`config.mk`:
```
export PLATFORM = asap7
export DESIGN_NAME = uart_tx
export DESIGN_NICKNAME = d
export VERILOG_FILES = /design/src/rtl/uart_pkg.sv /design/src/rtl/uart_tx.sv
export SDC_FILE = /design/constraint.sdc
export NUM_CORES = 1
export LEC_CHECK = 0
export ABC_CLOCK_PERIOD_IN_PS = 570
export BUFFER_PORTS_ARGS = -buffer_cell BUFx3_ASAP7_75t_R
export CORE_MARGIN = 1
export CORE_UTILIZATION = 66
export CORNER = TC
export CTS_BUF_LIST = BUFx4_ASAP7_75t_R BUFx8_ASAP7_75t_R
export CTS_CLUSTER_SIZE = 40
export DETAILED_ROUTE_END_ITERATION = 8
export PLACE_DENSITY = 0.91
export SLEW_MARGIN = 20
export SYNTH_ARGS = -nofsm -noshare
export SYNTH_HDL_FRONTEND = slang
export SYNTH_SLANG_ARGS = --single-unit
```
`constraint.sdc`:
```
# times in ps, capacitances in fF
create_clock -name i_Clock -period 570 [get_ports i_Clock]
set_input_delay 114 -clock i_Clock [delete_from_list [all_inputs] [get_ports i_Clock]]
set_output_delay 114 -clock i_Clock [all_outputs]
set_load 1 [all_outputs]
```
`src/rtl/uart_pkg.sv`:
```
// Shared UART definitions: FSM state encoding and default timing constants.
// Intended to be shared by the transmitter and a future receiver.
package uart_pkg;

    localparam int CLKS_PER_BIT_50M_9600 = 5208;
    localparam int UART_DATA_W           = 8;

    typedef enum logic [2:0] {
        IDLE   = 3'd0,
        START  = 3'd1,
        DATA   = 3'd2,
        PARITY = 3'd3,
        STOP   = 3'd4
    } uart_state_e;

endpackage : uart_pkg

```
`src/rtl/uart_tx.sv`:
```
// 8N(STOP_BITS) UART transmitter, LSB first, idle-high line.
// Optional even-parity bit between data and stop bits when UART_TX_PARITY_EN
// is defined; the default build sends no parity.
// Bit timing is a single counter cleared on frame accept, so every bit edge is
// aligned to the clock edge that accepted the byte. All outputs are flops.
module uart_tx
    import uart_pkg::*;
#(
    parameter int CLKS_PER_BIT = CLKS_PER_BIT_50M_9600,
    parameter int STOP_BITS    = 2
) (
    input  logic                   i_Clock,
    input  logic                   i_Rst_n,
    input  logic                   i_Tx_DV,
    input  logic [UART_DATA_W-1:0] i_Tx_Byte,
    output logic                   o_Tx_Ready,
    output logic                   o_Tx_Active,
    output logic                   o_Tx_Serial,
    output logic                   o_Tx_Done
);

    localparam int              CNT_W    = $clog2(CLKS_PER_BIT);
    localparam logic [CNT_W-1:0] CNT_LAST = CNT_W'(CLKS_PER_BIT - 1);
    localparam logic [2:0]       STOP_LAST = 3'(STOP_BITS - 1);

    uart_state_e            state_q, state_d;
    logic [CNT_W-1:0]       clk_cnt_q, clk_cnt_d;
    logic [2:0]             bit_idx_q, bit_idx_d;   // data index, then stop-bit index
    logic [UART_DATA_W-1:0] shift_q, shift_d;       // shift_q[0] is the bit on the line
    logic                   serial_q, serial_d;
    logic                   ready_q, ready_d;
    logic                   active_q, active_d;
    logic                   done_q, done_d;
`ifdef UART_TX_PARITY_EN
    logic                   parity_q, parity_d;
`endif

    logic bit_end;
    assign bit_end = (clk_cnt_q == CNT_LAST);

    // Next-state and registered-output logic; outputs are computed for the
    // state being entered so they change on the same edge as the state.
    always_comb begin
        state_d   = state_q;
        clk_cnt_d = clk_cnt_q;
        bit_idx_d = bit_idx_q;
        shift_d   = shift_q;
        serial_d  = serial_q;
        ready_d   = ready_q;
        active_d  = active_q;
        done_d    = 1'b0;
`ifdef UART_TX_PARITY_EN
        parity_d  = parity_q;
`endif
        case (state_q)
            IDLE: begin
                if (i_Tx_DV) begin
                    state_d   = START;
                    shift_d   = i_Tx_Byte;
                    clk_cnt_d = '0;
                    bit_idx_d = '0;
                    serial_d  = 1'b0;
                    ready_d   = 1'b0;
                    active_d  = 1'b1;
`ifdef UART_TX_PARITY_EN
                    parity_d  = ^i_Tx_Byte;
`endif
                end
            end
            START: begin
                if (bit_end) begin
                    clk_cnt_d = '0;
                    state_d   = DATA;
                    serial_d  = shift_q[0];
                end else begin
                    clk_cnt_d = clk_cnt_q + CNT_W'(1);
                end
            end
            DATA: begin
                if (bit_end) begin
                    clk_cnt_d = '0;
                    shift_d   = shift_q >> 1;
                    if (bit_idx_q == 3'd7) begin
                        bit_idx_d = '0;
`ifdef UART_TX_PARITY_EN
                        state_d   = PARITY;
                        serial_d  = parity_q;
`else
                        state_d   = STOP;
                        serial_d  = 1'b1;
`endif
                    end else begin
                        bit_idx_d = bit_idx_q + 3'd1;
                        serial_d  = shift_q[1];
                    end
                end else begin
                    clk_cnt_d = clk_cnt_q + CNT_W'(1);
                end
            end
`ifdef UART_TX_PARITY_EN
            PARITY: begin
                if (bit_end) begin
                    clk_cnt_d = '0;
                    state_d   = STOP;
                    serial_d  = 1'b1;
                end else begin
                    clk_cnt_d = clk_cnt_q + CNT_W'(1);
                end
            end
`endif
            STOP: begin
                if (bit_end) begin
                    clk_cnt_d = '0;
                    if (bit_idx_q == STOP_LAST) begin
                        state_d   = IDLE;
                        bit_idx_d = '0;
                        ready_d   = 1'b1;
                        active_d  = 1'b0;
                        done_d    = 1'b1;
                    end else begin
                        bit_idx_d = bit_idx_q + 3'd1;
                    end
                end else begin
                    clk_cnt_d = clk_cnt_q + CNT_W'(1);
                end
            end
            default: begin
                state_d   = IDLE;
                clk_cnt_d = '0;
                bit_idx_d = '0;
                serial_d  = 1'b1;
                ready_d   = 1'b1;
                active_d  = 1'b0;
            end
        endcase
    end

    // State and output registers; reset forces the line high immediately.
    always_ff @(posedge i_Clock or negedge i_Rst_n) begin
        if (!i_Rst_n) begin
            state_q   <= IDLE;
            clk_cnt_q <= '0;
            bit_idx_q <= '0;
            shift_q   <= '0;
            serial_q  <= 1'b1;
            ready_q   <= 1'b1;
            active_q  <= 1'b0;
            done_q    <= 1'b0;
`ifdef UART_TX_PARITY_EN
            parity_q  <= 1'b0;
`endif
        end else begin
            state_q   <= state_d;
            clk_cnt_q <= clk_cnt_d;
            bit_idx_q <= bit_idx_d;
            shift_q   <= shift_d;
            serial_q  <= serial_d;
            ready_q   <= ready_d;
            active_q  <= active_d;
            done_q    <= done_d;
`ifdef UART_TX_PARITY_EN
            parity_q  <= parity_d;
`endif
        end
    end

    assign o_Tx_Serial = serial_q;
    assign o_Tx_Ready  = ready_q;
    assign o_Tx_Active = active_q;
    assign o_Tx_Done   = done_q;

endmodule : uart_tx
```
[Word level (Yosys, flattened, before mapping)]
Cells that the tools add are included.
Operators by class
  $add $sub $neg: 2
  equality and inequality tests: 12
  muxes and demuxes: 34
  bitwise gates (word level): 3
  reductions and logical operators: 9
Operators by type and width (number)
  two-way mux 3 bit: 11
  two-way mux 13 bit: 2
  one-hot mux 13 bit (2 select lines): 1
  one-hot mux 3 bit (4 select lines): 2
  two-way mux 8 bit: 2
  one-hot mux 8 bit (2 select lines): 1
  adder 13 x 1 -> 13 bit, second input constant: 1
  == test 13 bit, second input constant: 1
  two-way mux 1 bit: 12
  inequality test 2 bit, second input constant: 6
  AND reduction 4 bit: 3
  == test 3 x 1 -> 1 bit, second input constant: 2
  == test 3 bit, second input constant: 2
  one-hot mux 1 bit (3 select lines): 2
  AND reduction 6 bit: 1
  one-hot mux 1 bit (4 select lines): 1
  adder 3 x 1 -> 3 bit, second input constant: 1
  == test 3 x 2 -> 1 bit, second input constant: 1
  zero test 3 bit: 1
  NOT 1 bit: 3
  AND reduction 3 bit: 1
  OR reduction 3 bit: 1
  nonzero test 2 bit: 1
  OR reduction 2 bit: 1
Word-level totals
  bits in registers: 31
  input bits: 11
  output and inout bits: 4
  word-level logic and storage cells: 68

[Longest topological paths before layout]
Gate-level depths: netlist of run 1.
  depth in word-level cells: 4
  depth in mapped cells: 8
  mapped depth without buffers: 5

[Worst setup path before layout of run 1]
OpenSTA, ideal clock, no wires.
  kind: register to register
  start: register clk_cnt_q[0]
  end: register bit_idx_q[2]
  library setup time: 28.2 ps
  data arrival time: 293.1 ps
  required time: 541.8 ps
  setup slack: 248.7 ps
  stages on the path, launching flop included: 8
  buffers on the path: 2
  period minus slack after synthesis: 321.3 ps
  path through: DFFASRHQNx1 -> OR3x1 -> OR5x1 -> BUFx6f -> OA21x2 -> BUFx6f -> OR5x1 -> AOI22x1
On the way
  longest elaborated chain between the ends: 3
  elaborated cells between the ends (all ways): 4
  classes of those cells: eq/ne: 3; reduce/logical: 1
RTL lines
  start, declared: line uart_tx.sv:27  | logic [CNT_W-1:0] clk_cnt_q, clk_cnt_d;
  start signal, assigned: line uart_tx.sv:154  | clk_cnt_q <= clk_cnt_d;
  == test 13 bit *: line uart_tx.sv:39  | assign bit_end = (clk_cnt_q == CNT_LAST);
  inequality test 2 bit (no line)
  AND reduction 4 bit (no line) *
  end signal, assigned: line uart_tx.sv:155  | bit_idx_q <= bit_idx_d;
  end, declared: line uart_tx.sv:28  | logic [2:0] bit_idx_q, bit_idx_d;
Mark *: on every way between the ends. The rest lies on a longest branch, timed or not.
A chain may end at the register's enable or synchronous reset.

[Worst setup path after layout of run 1]
  start: register state_q[1]
  end: register shift_q[7]
On the way
  longest elaborated chain between the ends: 3
  elaborated cells between the ends (all ways): 7
  classes of those cells: eq/ne: 3; mux: 1; reduce/logical: 3
RTL lines
  start, declared: line uart_tx.sv:26  | uart_state_e state_q, state_d;
  start signal, assigned: line uart_tx.sv:153  | state_q <= state_d;
  == test 3 x 2 -> 1 bit / zero test 3 bit (equally long branches): line uart_tx.sv:55  | case (state_q)
  inequality test 2 bit (no line) / nonzero test 2 bit (equally long branches)
  AND reduction 3 bit (no line)
  end signal, assigned: line uart_tx.sv:156  | shift_q <= shift_d;
  end, declared: line uart_tx.sv:29  | logic [UART_DATA_W-1:0] shift_q, shift_d;
Parallel ways exist; a longest one is shown, timed or not.

==> results.yml, run 1 <==
run_status:
  status: "complete, no violations"
setup_path:
  cp_cell_sequence: "INVx1 > AND2x2 > OA21x2 > OR3x1 > AO21x2"
  max_stage_delay_ps: 95
  timing.rr.end: "shift_q[7]$_DFFE_PN0P_"
  r2r_setup_slack_ps: 197
  worstRegToRegCells: 5
  path_max_fanout: 13
  crit_slowest_cell: "DFFASRHQNx1"
  required_ps: 608
  startpoint: "state_q[1]$_DFFE_PN0P_"
  worst-setup-path-type: "reg2reg"
  cp-end-kind: "flip-flop"
  cp-start-kind: "flip-flop"
  worst_ep_arrival_time_ps: 410
  endpoint: "shift_q[7]$_DFFE_PN0P_"
  reg2reg_from: "state_q[1]$_DFFE_PN0P_"
power_and_ir_drop:
  p_leak_nw: 24.9
  powerDensity_nw_per_um2: 3080
  power_mw: 0.0942
  vdd_ir_drop_max_mv: 1.36
timing:
  setup_violations: 0
  hold_slack_ps: 58.5
  skew_ps: 2.81
  grt_setup_unrepaired: "no"
  tns_ps: 0
  maxSlewViolCount: 0
  relSlewSlack_pct: 68.6
  min_period_over_period_pct: 65.4
  period_needed_ps: 373
  hold_viol_final: 0
  fmaxAchievable_mhz: 2680
  worst_pin_slew_ps: 100
layout:
  fillerInstances: 206
  fin_nets: 233
  antennaDiodeCount: 0
  area_delta_synth_final_pct: 12.8
  drive_gt1_share_pct: 21.1
  fin_cells: 269
grt:
  grt_use_m4_pct: 3.06
  grt_use_total_pct: 9.20
  grt_pass1_wl_um: 802
  grt_max_degree: 32
  use_m3_pct: 18.0
  grt_use_m2_pct: 21.6
  grt_pass1_vias: 1708
  busiest_layer: "M2"
  grt-ovfl-total: 0
clock_tree:
  insertion_delay_ps: 55
  clockBufferDepth: 2
  ctsResizeCount: 0
  clock_sinks: 31
  h-tree-depth: 2
  ctsHoldBuffers: 0
  postCtsSetupBuffers: 0
  cts_root_buf: "BUFx4"
  cts_tree: "built"
  numCtsBuffers: 5
  path_clk_slew_ps: 20
synthesis:
  ys.warnings.count: 1
  netlist_area_um2: 27.1
  synth-async-reset-ratio_pct: 100
  synthDistinctLibCells: 30
  synthCells: 184
  syn_avg_cell_area_um2: 0.147
  synth_ff_type: "DFFASRHQNx1"
  ys_seq_area_share_pct: 43.3
  synth-seq-cells: 31
drt:
  ant_nets: 0
  drt_iter0_drc: 36
  firstDrtPassIters: 4
  vias: 1870
  vias_per_cell: 6.95
  routedWlPerCell_um: 1.81
  routed_wl_um: 486
  drc: 0
floorplanning:
  die_area_um2: 70.7
  rows: 23
  die_x_um: 8.41
  top_level_ports: 15
  floorplan.initialDensity_pct: 68.6
  die_height_um: 8.41
  design.core.area_um2: 39.6
place:
  port_buffers: 14
  dp_hpwl_um: 366
  dp.cells: 261
  gp_congestion: 0.507
worst_hold_path:
  hold_path.class: "reg2reg"
job:
  cap_violations: 0
## cell families (layout without fill, tap and decap cells)
logic type | count (synthesis) | count (layout) | share of synthesized area [%]
other cells | 1 | 31 | 0.161
flops | 31 | 31 | 43.3
xor+xnor | 5 | 5 | 2.96
compound gates | 52 | 52 | 23.1
buf+inv | 29 | 38 | 7.09
simple gates | 66 | 66 | 23.4
## power by group
group / switching (mW) / internal (mW) / leakage [nW]
sequential: 0 / 0.0445 / 5.38
combinational: 0.00354 / 0.00135 / 18.5
clock: 0.0220 / 0.0228 / 0.964
## layout make-up
type	count	area [µm²]	area share [%]
Multi-Input combinational cell	123	13.4	43.8
Sequential cell	31	11.8	38.4
Tie cell	31	1.36	4.43
Tap cell	46	1.34	4.38
Timing Repair Buffer	14	1.22	4.00
Inverter	16	0.700	2.29
Clock buffer	6	0.685	2.24
Clock inverter	2	0.131	0.429
## worst max-delay path, delay by kind of cell (launching register included)
family                 cells  cell delay [ps]
AO/OA/AOI/OAI              2               78
AND/OR/NAND/NOR            2              107
flip-flops                 1               95
buffers and inverters      1               70
## through the flow
stage          cell area, µm²  worst slack (ps)  utilization [%]
5_1_grt                  30.6               189             77.3
2_1_floorplan            28.4               249                -
4_1_cts                  30.6               205             77.3
6_report                 30.6               197             77.3
3_5_place_dp             29.8               209             75.3
3_3_place_gp             29.8               218             75.3
## placed cells by master, fill, tap and decap left out, types with 8 or more instances in the layout
master and instances:
AND2x2 9, OAI21x1 11, BUFx3 14, TIEHIx1 31, INVx1 16, DFFASRHQNx1 31
OR3x1 14, AND4x1 8, AND3x1 11, AOI21x1 17, AO21x1 12
## metal layers
layer / wire length (µm) / part of all wire, %
M7: 0 / 0
M6: 0 / 0
M5: 13 / 2.7
M4: 59 / 12
M3: 249 / 51
M2: 163 / 34
## state kept, by name (all words and copies together) (netlist names)
register	cells
clk_cnt_q	13
shift_q	8
bit_idx_q	3
state_q	3
o_Tx_Active	1
o_Tx_Done	1
o_Tx_Ready	1
o_Tx_Serial	1
## cells in the mapped netlist, drive strengths merged, types with 2 or more instances
| cell | count | area, µm² |
|---|---|---|
| OA21 | 2 | 0.204 |
| INV | 16 | 0.700 |
| OR2 | 3 | 0.262 |
| NAND2 | 7 | 0.612 |
| AND2 | 9 | 0.787 |
| XOR2 | 2 | 0.321 |
| AO21 | 13 | 1.15 |
| AND3 | 11 | 0.962 |
| NOR3 | 3 | 0.481 |
| OR5 | 5 | 0.583 |
| OR4 | 5 | 0.525 |
| AOI21 | 17 | 1.98 |
| AOI22 | 3 | 0.437 |
| BUF | 13 | 1.22 |
| OAI21 | 11 | 1.28 |
| OA31 | 3 | 0.656 |
| DFFASRHQN | 31 | 11.8 |
| AND4 | 8 | 0.816 |
| XNOR2 | 3 | 0.481 |
| OR3 | 14 | 1.22 |
## how the worst min path moves through the flow
| stage | slack [ps] | endpoint | depth (start not counted) | from |
|---|---|---|---|---|
| 6_report | 59 | shift_q[5]$_DFFE_PN0P_ | 1 | shift_q[5]$_DFFE_PN0P_ |
| 5_1_grt | 60 | shift_q[2]$_DFFE_PN0P_ | 1 | shift_q[2]$_DFFE_PN0P_ |
| 4_1_cts | 58 | shift_q[5]$_DFFE_PN0P_ | 1 | shift_q[5]$_DFFE_PN0P_ |
| 3_5_place_dp | 59 | shift_q[2]$_DFFE_PN0P_ | 1 | shift_q[2]$_DFFE_PN0P_ |
| 3_3_place_gp | 59 | shift_q[4]$_DFFE_PN0P_ | 1 | shift_q[4]$_DFFE_PN0P_ |
| 2_1_floorplan | 56 | shift_q[0]$_DFFE_PN0P_ | 1 | shift_q[0]$_DFFE_PN0P_ |
(Power assumes the default switching activity.)
==> run 2, diff against run 1 <==
Settings changed: ABC_AREA set to 1, ABC_CLOCK_PERIOD_IN_PS 570 to 320, CORE_UTILIZATION 66 to 56, PLACE_DENSITY 0.91 to 0.82.
Clock period 570 ps to 320 ps, I/O delays scaled along.
==> run 2 against run 1 <==
  * Sequential power rose to 3.7 times the previous value
  * Register-to-register slack got worse by 180 ps
  * Combinational power rose to 66 times the previous value
  * Critical path depth rose by 3
  * Global-route usage fell by 1.7 points
  * Maximum frequency rose by 25%
  * Core utilization fell by 11 points
  * Worst setup slack got worse by 180 ps
  * Count of clock-buffer cells in the layout rose by 1
  * Worst hold slack got worse by 41 ps
  * Non-clock buffer count rose by 6
==> results.yml, run 2 <==
timing:
  maxSlewViolCount: 0
  relSlewSlack_pct: 70.0
  setup_violations: 0
  min_period_over_period_pct: 93.2
  fin_ws_ps: 21.6
  period_needed_ps: 298
  grt_setup_unrepaired: "no"
  tns_ps: 0
  hold_viol_final: 0
  skew_ps: 2.88
  worst_pin_slew_ps: 95.9
  fmaxAchievable_mhz: 3350
layout:
  final_cell_mix: "NOR2x1, INVx1, DFFASRHQNx1, TIEHIx1, NAND2x1"
  fin_nets: 301
  antennaDiodeCount: 0
  largest_register_ffs: 13
  regArea_um2: 11.8
  largestRegisters: "clk_cnt_q (13), shift_q (8)"
  multiInputGateArea_um2: 16.4
  drive_gt1_share_pct: 15.8
  regMostFlops: "clk_cnt_q"
  area_delta_synth_final_pct: 16.4
  fillerInstances: 284
  fin_area_um2: 35.4
  final_common_cell: "NOR2x1"
  fin_util_pct: 66.2
synthesis:
  synth.most_common_cell: "NOR2x1"
  synth-seq-cells: 31
  synth_commonest_cells: "NOR2x1, INVx1, DFFASRHQNx1"
  synthCells: 236
  synthDistinctLibCells: 27
  syn_avg_cell_area_um2: 0.129
  netlist_area_um2: 30.4
  synthTopCellsByArea: "DFFASRHQNx1, NOR2x1, OAI21x1, NAND2x1, INVx1"
  ys.warnings.count: 1
  yosys.area.top_type_share_pct: 38.6
  synth_area_leader_cell: "DFFASRHQNx1"
  ys_seq_area_share_pct: 38.6
  synth-async-reset-ratio_pct: 100
  synth_ff_type: "DFFASRHQNx1"
grt:
  grt-ovfl-total: 0
  grt_pass1_vias: 1933
  grt_pass1_wl_um: 852
  grt_max_degree: 32
  grt_use_total_pct: 7.54
place:
  postPlaceCellArea_um2: 34.7
  port_buffers: 14
  dp_hpwl_um: 385
  dp_slack_ps: 23.8
  gp_congestion: 0.543
setup_path:
  required_ps: 357
  cp_cell_sequence: "NAND2x1 > NOR2x1 > NAND2x1 > BUFx3 > AND2x2 > INVx1 > OAI21x1 > AND3x1"
  worst-path-buf-inv: 2
  crit_slowest_cell: "DFFASRHQNx1"
  max_stage_delay_ps: 83
  cp-start-kind: "flip-flop"
  worst-setup-path-type: "reg2reg"
  path_max_fanout: 10
  worst_ep_arrival_time_ps: 335
  crit_top_cell: "NAND2x1"
  crit_family: "simple AND/OR/NAND/NOR gates"
  cp-end-kind: "flip-flop"
floorplanning:
  design.core.area_um2: 53.5
  die_height_um: 9.37
  die_area_um2: 87.9
  floorplan.initialDensity_pct: 56.9
  die_x_um: 9.37
  top_level_ports: 15
  rows: 27
job:
  cap_violations: 0
drt:
  drt_iter0_drc: 32
  routed_wl_um: 490
  drc: 0
  wl_m2_um: 202
  dr_wl_m4_um: 44
  routedWlPerCell_um: 1.42
  firstDrtPassIters: 2
  vias: 2063
  wl_m3_um: 228
  ant_nets: 0
  vias_per_cell: 5.98
worst_hold_path:
  hold_path.class: "in2async"
power_and_ir_drop:
  p_int_mw: 0.287
  powerDensity_nw_per_um2: 16000
  netSwitchingPower_mw: 0.280
  vdd_ir_drop_max_mv: 4.45
  p_sw_share_pct: 49.4
  p_leak_nw: 23.2
  combinationalPowerShare_pct: 57.0
  clkPwrFrac_pct: 13.8
  seq_power_share_pct: 29.3
clock_tree:
  ctsResizeCount: 0
  ctsHoldBuffers: 0
  cts_root_buf: "BUFx4"
  cts_tree: "built"
  insertion_delay_ps: 54
  h-tree-depth: 2
  path_clk_slew_ps: 20
  postCtsSetupBuffers: 0
  clock_sinks: 31
  clockBufferDepth: 2
  numCtsBuffers: 5
run_status:
  status: "complete, no violations"
-- run 2: final cells by class --
cell class,instances,area share (%)
Clock inverter,1,0.165
Clock buffer,7,2.02
Timing Repair Buffer,20,4.94
Multi-Input combinational cell,160,46.2
Tap cell,54,4.44
Tie cell,31,3.83
Inverter,41,5.23
Sequential cell,31,33.2
-- run 2: final timing paths --
| kind | start | endpoint | slack [ps] | depth (start not counted) |
|---|---|---|---|---|
| setup / recovery | state_q[2]$_DFFE_PN0P_ | clk_cnt_q[11]$_DFFE_PN0P_ | 22 | 8 |
| hold / removal | i_Rst_n | clk_cnt_q[2]$_DFFE_PN0P_ | 18 | 1 |
| setup reg to reg | state_q[2]$_DFFE_PN0P_ | clk_cnt_q[11]$_DFFE_PN0P_ | 22 | 8 |
| hold reg to reg | shift_q[7]$_DFFE_PN0P_ | shift_q[7]$_DFFE_PN0P_ | 59 | 1 |
| max in group asynchronous | i_Rst_n | o_Tx_Serial$_DFFE_PN1P_ | 250 | 1 |
| min in group i_Clock | i_Tx_Byte[7] | shift_q[7]$_DFFE_PN0P_ | 40 | 4 |
-- run 2: stage by stage --
stage | hold slack (ps) | cells | total power, mW
after global placement | 58.7 | 337 | 0.491
after CTS | 19.7 | 345 | 0.572
after floorplan | 37.3 | 266 | 0.458
after detailed placement | 59.2 | 337 | 0.493
after global routing | 19.4 | 345 | 0.594
final | 17.9 | 345 | 0.568
-- run 2: layer usage --
| metal | vias to the layer above | GRT usage (%) | share of wire [%] |
|---|---|---|---|
| M4 | 14 | 2.49 | 9.0 |
| M6 | 0 | 0 | 0 |
| M1 | 823 | - | - |
| M5 | 0 | 2.45 | 3.1 |
| M3 | 105 | 14.0 | 47 |
| M2 | 1121 | 18.0 | 41 |
| M7 | - | 0 | 0 |
-- run 2: kinds of logic after synthesis --
kind of cell / after synthesis / share of synthesized area [%]
AOI/OAI and AO/OA: 54 / 19.7
xor gates and xnor gates: 2 / 1.05
buffers and inverters: 44 / 7.47
DFF: 31 / 38.6
other: 1 / 0.144
and+or+nand+nor: 104 / 33.0
-- run 2: power groups by stage --
stage / logic, mW / clock network [mW] / registers [mW]
2_1_floorplan: 0.292 / 0 / 0.166
3_3_place_gp: 0.322 / 0 / 0.168
3_5_place_dp: 0.324 / 0 / 0.169
4_1_cts: 0.325 / 0.0798 / 0.167
5_1_grt: 0.342 / 0.0832 / 0.169
6_report: 0.323 / 0.0783 / 0.166
==> run 3, diff against run 2 <==
Settings changed: REMOVE_ABC_BUFFERS set to 1.
==> run 3 against run 2 <==
  * Maximum frequency fell by 0.83%
  * Sequential power hardly changed
  * Combinational power hardly changed
  * Largest cell class unchanged
  * Highest routed layer unchanged
==> results.yml, run 3 (synthesis gave the netlist of run 2 again) <==
run_status:
  status: "complete, no violations"
timing:
  period_needed_ps: 301
  grt_setup_unrepaired: "no"
  fmaxAchievable_mhz: 3320
  maxSlewViolCount: 0
  fin_ws_ps: 19.1
  min_period_over_period_pct: 94.0
  worst_pin_slew_ps: 94.8
  relSlewSlack_pct: 70.4
  hold_viol_final: 0
  setup_violations: 0
  skew_ps: 3.41
drt:
  routedWlPerCell_um: 1.47
  vias: 2036
  ant_nets: 0
  routed_wl_um: 506
  drt_iter0_drc: 32
  firstDrtPassIters: 3
  drc: 0
  vias_per_cell: 5.90
clock_tree:
  h-tree-depth: 2
  clock_sinks: 31
  postCtsSetupBuffers: 0
  ctsResizeCount: 0
  numCtsBuffers: 5
  cts_tree: "built"
  cts_root_buf: "BUFx4"
  insertion_delay_ps: 54
  path_clk_slew_ps: 20
  ctsHoldBuffers: 0
  clockBufferDepth: 2
grt:
  grt_max_degree: 32
  grt-ovfl-total: 0
  grt_use_total_pct: 7.72
  grt_pass1_vias: 1893
  grt_pass1_wl_um: 856
layout:
  antennaDiodeCount: 0
  area_delta_synth_final_pct: 17.0
  final_common_cell: "NOR2x1"
  largest_register_ffs: 13
  drive_gt1_share_pct: 15.8
  regMostFlops: "clk_cnt_q"
  fin_nets: 301
  largestRegisters: "clk_cnt_q (13), shift_q (8)"
  fin_area_um2: 35.6
  fin_cells: 345
  final_cell_mix: "NOR2x1, INVx1, DFFASRHQNx1, TIEHIx1, NAND2x1"
setup_path:
  path_max_fanout: 10
  crit_family: "simple AND/OR/NAND/NOR gates"
  startpoint: "state_q[2]$_DFFE_PN0P_"
  cp_cell_sequence: "NAND2x1 > NOR2x1 > NAND2x1 > BUFx3 > AND2x2 > INVx1 > OAI21x1 > AND3x1"
  reg2reg_from: "state_q[2]$_DFFE_PN0P_"
  cp-start-kind: "flip-flop"
  worst-setup-path-type: "reg2reg"
  worst_ep_arrival_time_ps: 338
  max_stage_delay_ps: 83
  cp-end-kind: "flip-flop"
  crit_top_cell: "NAND2x1"
  crit_slowest_cell: "DFFASRHQNx1"
  required_ps: 357
  worst-path-buf-inv: 2
power_and_ir_drop:
  powerDensity_nw_per_um2: 16400
  power_mw: 0.583
  p_sw_share_pct: 48.2
  vdd_ir_drop_max_mv: 4.05
  netSwitchingPower_mw: 0.281
  combinationalPowerShare_pct: 55.5
  seq_power_share_pct: 28.6
  clkPwrFrac_pct: 15.9
  p_leak_nw: 23.5
  p_int_mw: 0.302
floorplanning:
  top_level_ports: 15
  die_height_um: 9.37
  design.core.area_um2: 53.5
  die_x_um: 9.37
  die_area_um2: 87.9
  rows: 27
  floorplan.initialDensity_pct: 56.9
place:
  gp_congestion: 0.520
  dp_slack_ps: 20.5
  port_buffers: 14
  dp.cells: 337
  dp_hpwl_um: 392
  postPlaceCellArea_um2: 34.7
job:
  cap_violations: 0
worst_hold_path:
  hold_path.class: "in2async"
run 3: changes by cell type in the layout (fill, tap and decap cells not counted):
cell / before / now
BUFx4: 7 / 6
INVx2: 3 / 2
BUFx8: 0 / 2
run 3: power groups by stage:
stage | logic, mW | clock network, mW | registers, mW
global placement | 0.320 | 0 | 0.168
CTS | 0.325 | 0.0951 | 0.167
detailed placement | 0.324 | 0 | 0.169
floorplan | 0.277 | 0 | 0.166
finish | 0.324 | 0.0929 | 0.167
global route | 0.341 | 0.0978 | 0.169
run 3: final timing paths:
| kind | endpoint | slack, ps | depth (start not counted) |
|---|---|---|---|
| max | clk_cnt_q[11]$_DFFE_PN0P_ | 19 | 8 |
| max reg2reg | clk_cnt_q[11]$_DFFE_PN0P_ | 19 | 8 |
| min reg2reg | shift_q[7]$_DFFE_PN0P_ | 58 | 1 |
| min | shift_q[5]$_DFFE_PN0P_ | 18 | 1 |
| min in group i_Clock | shift_q[7]$_DFFE_PN0P_ | 41 | 4 |
| max in group asynchronous | o_Tx_Ready$_DFFE_PN1P_ | 253 | 1 |
run 3: cell type report:
type,count,area [µm²]
multi-input combinational,160,16.4
timing repair buffer,20,1.75
clock buffer,8,0.962
tap,54,1.57
sequential,31,11.8
tie,31,1.36
fill,295,17.9
inverter,41,1.85
run 3: stage by stage:
stage / util, % / hold WS, ps / TNS, ps
finish: 66.5 / 18.4 / 0
detailed placement: 64.7 / 59.1 / 0
global route: 66.5 / 18.8 / 0
floorplan: - / 37.3 / -63.5
global placement: 64.7 / 58.4 / 0
CTS: 66.5 / 18.7 / 0
run 3: metal layers:
layer  vias to the layer above  wire [µm]  global-route usage (%)  part of all wire [%]
M5                           0         12                    2.35                   2.4
M6                           0          0                       0                     0
M4                          13         42                    2.06                   8.3
M3                          87        254                    15.8                    50
M7                           -          0                       0                     0
M2                        1113        198                    17.3                    39
M1                         823          -                       -                     -
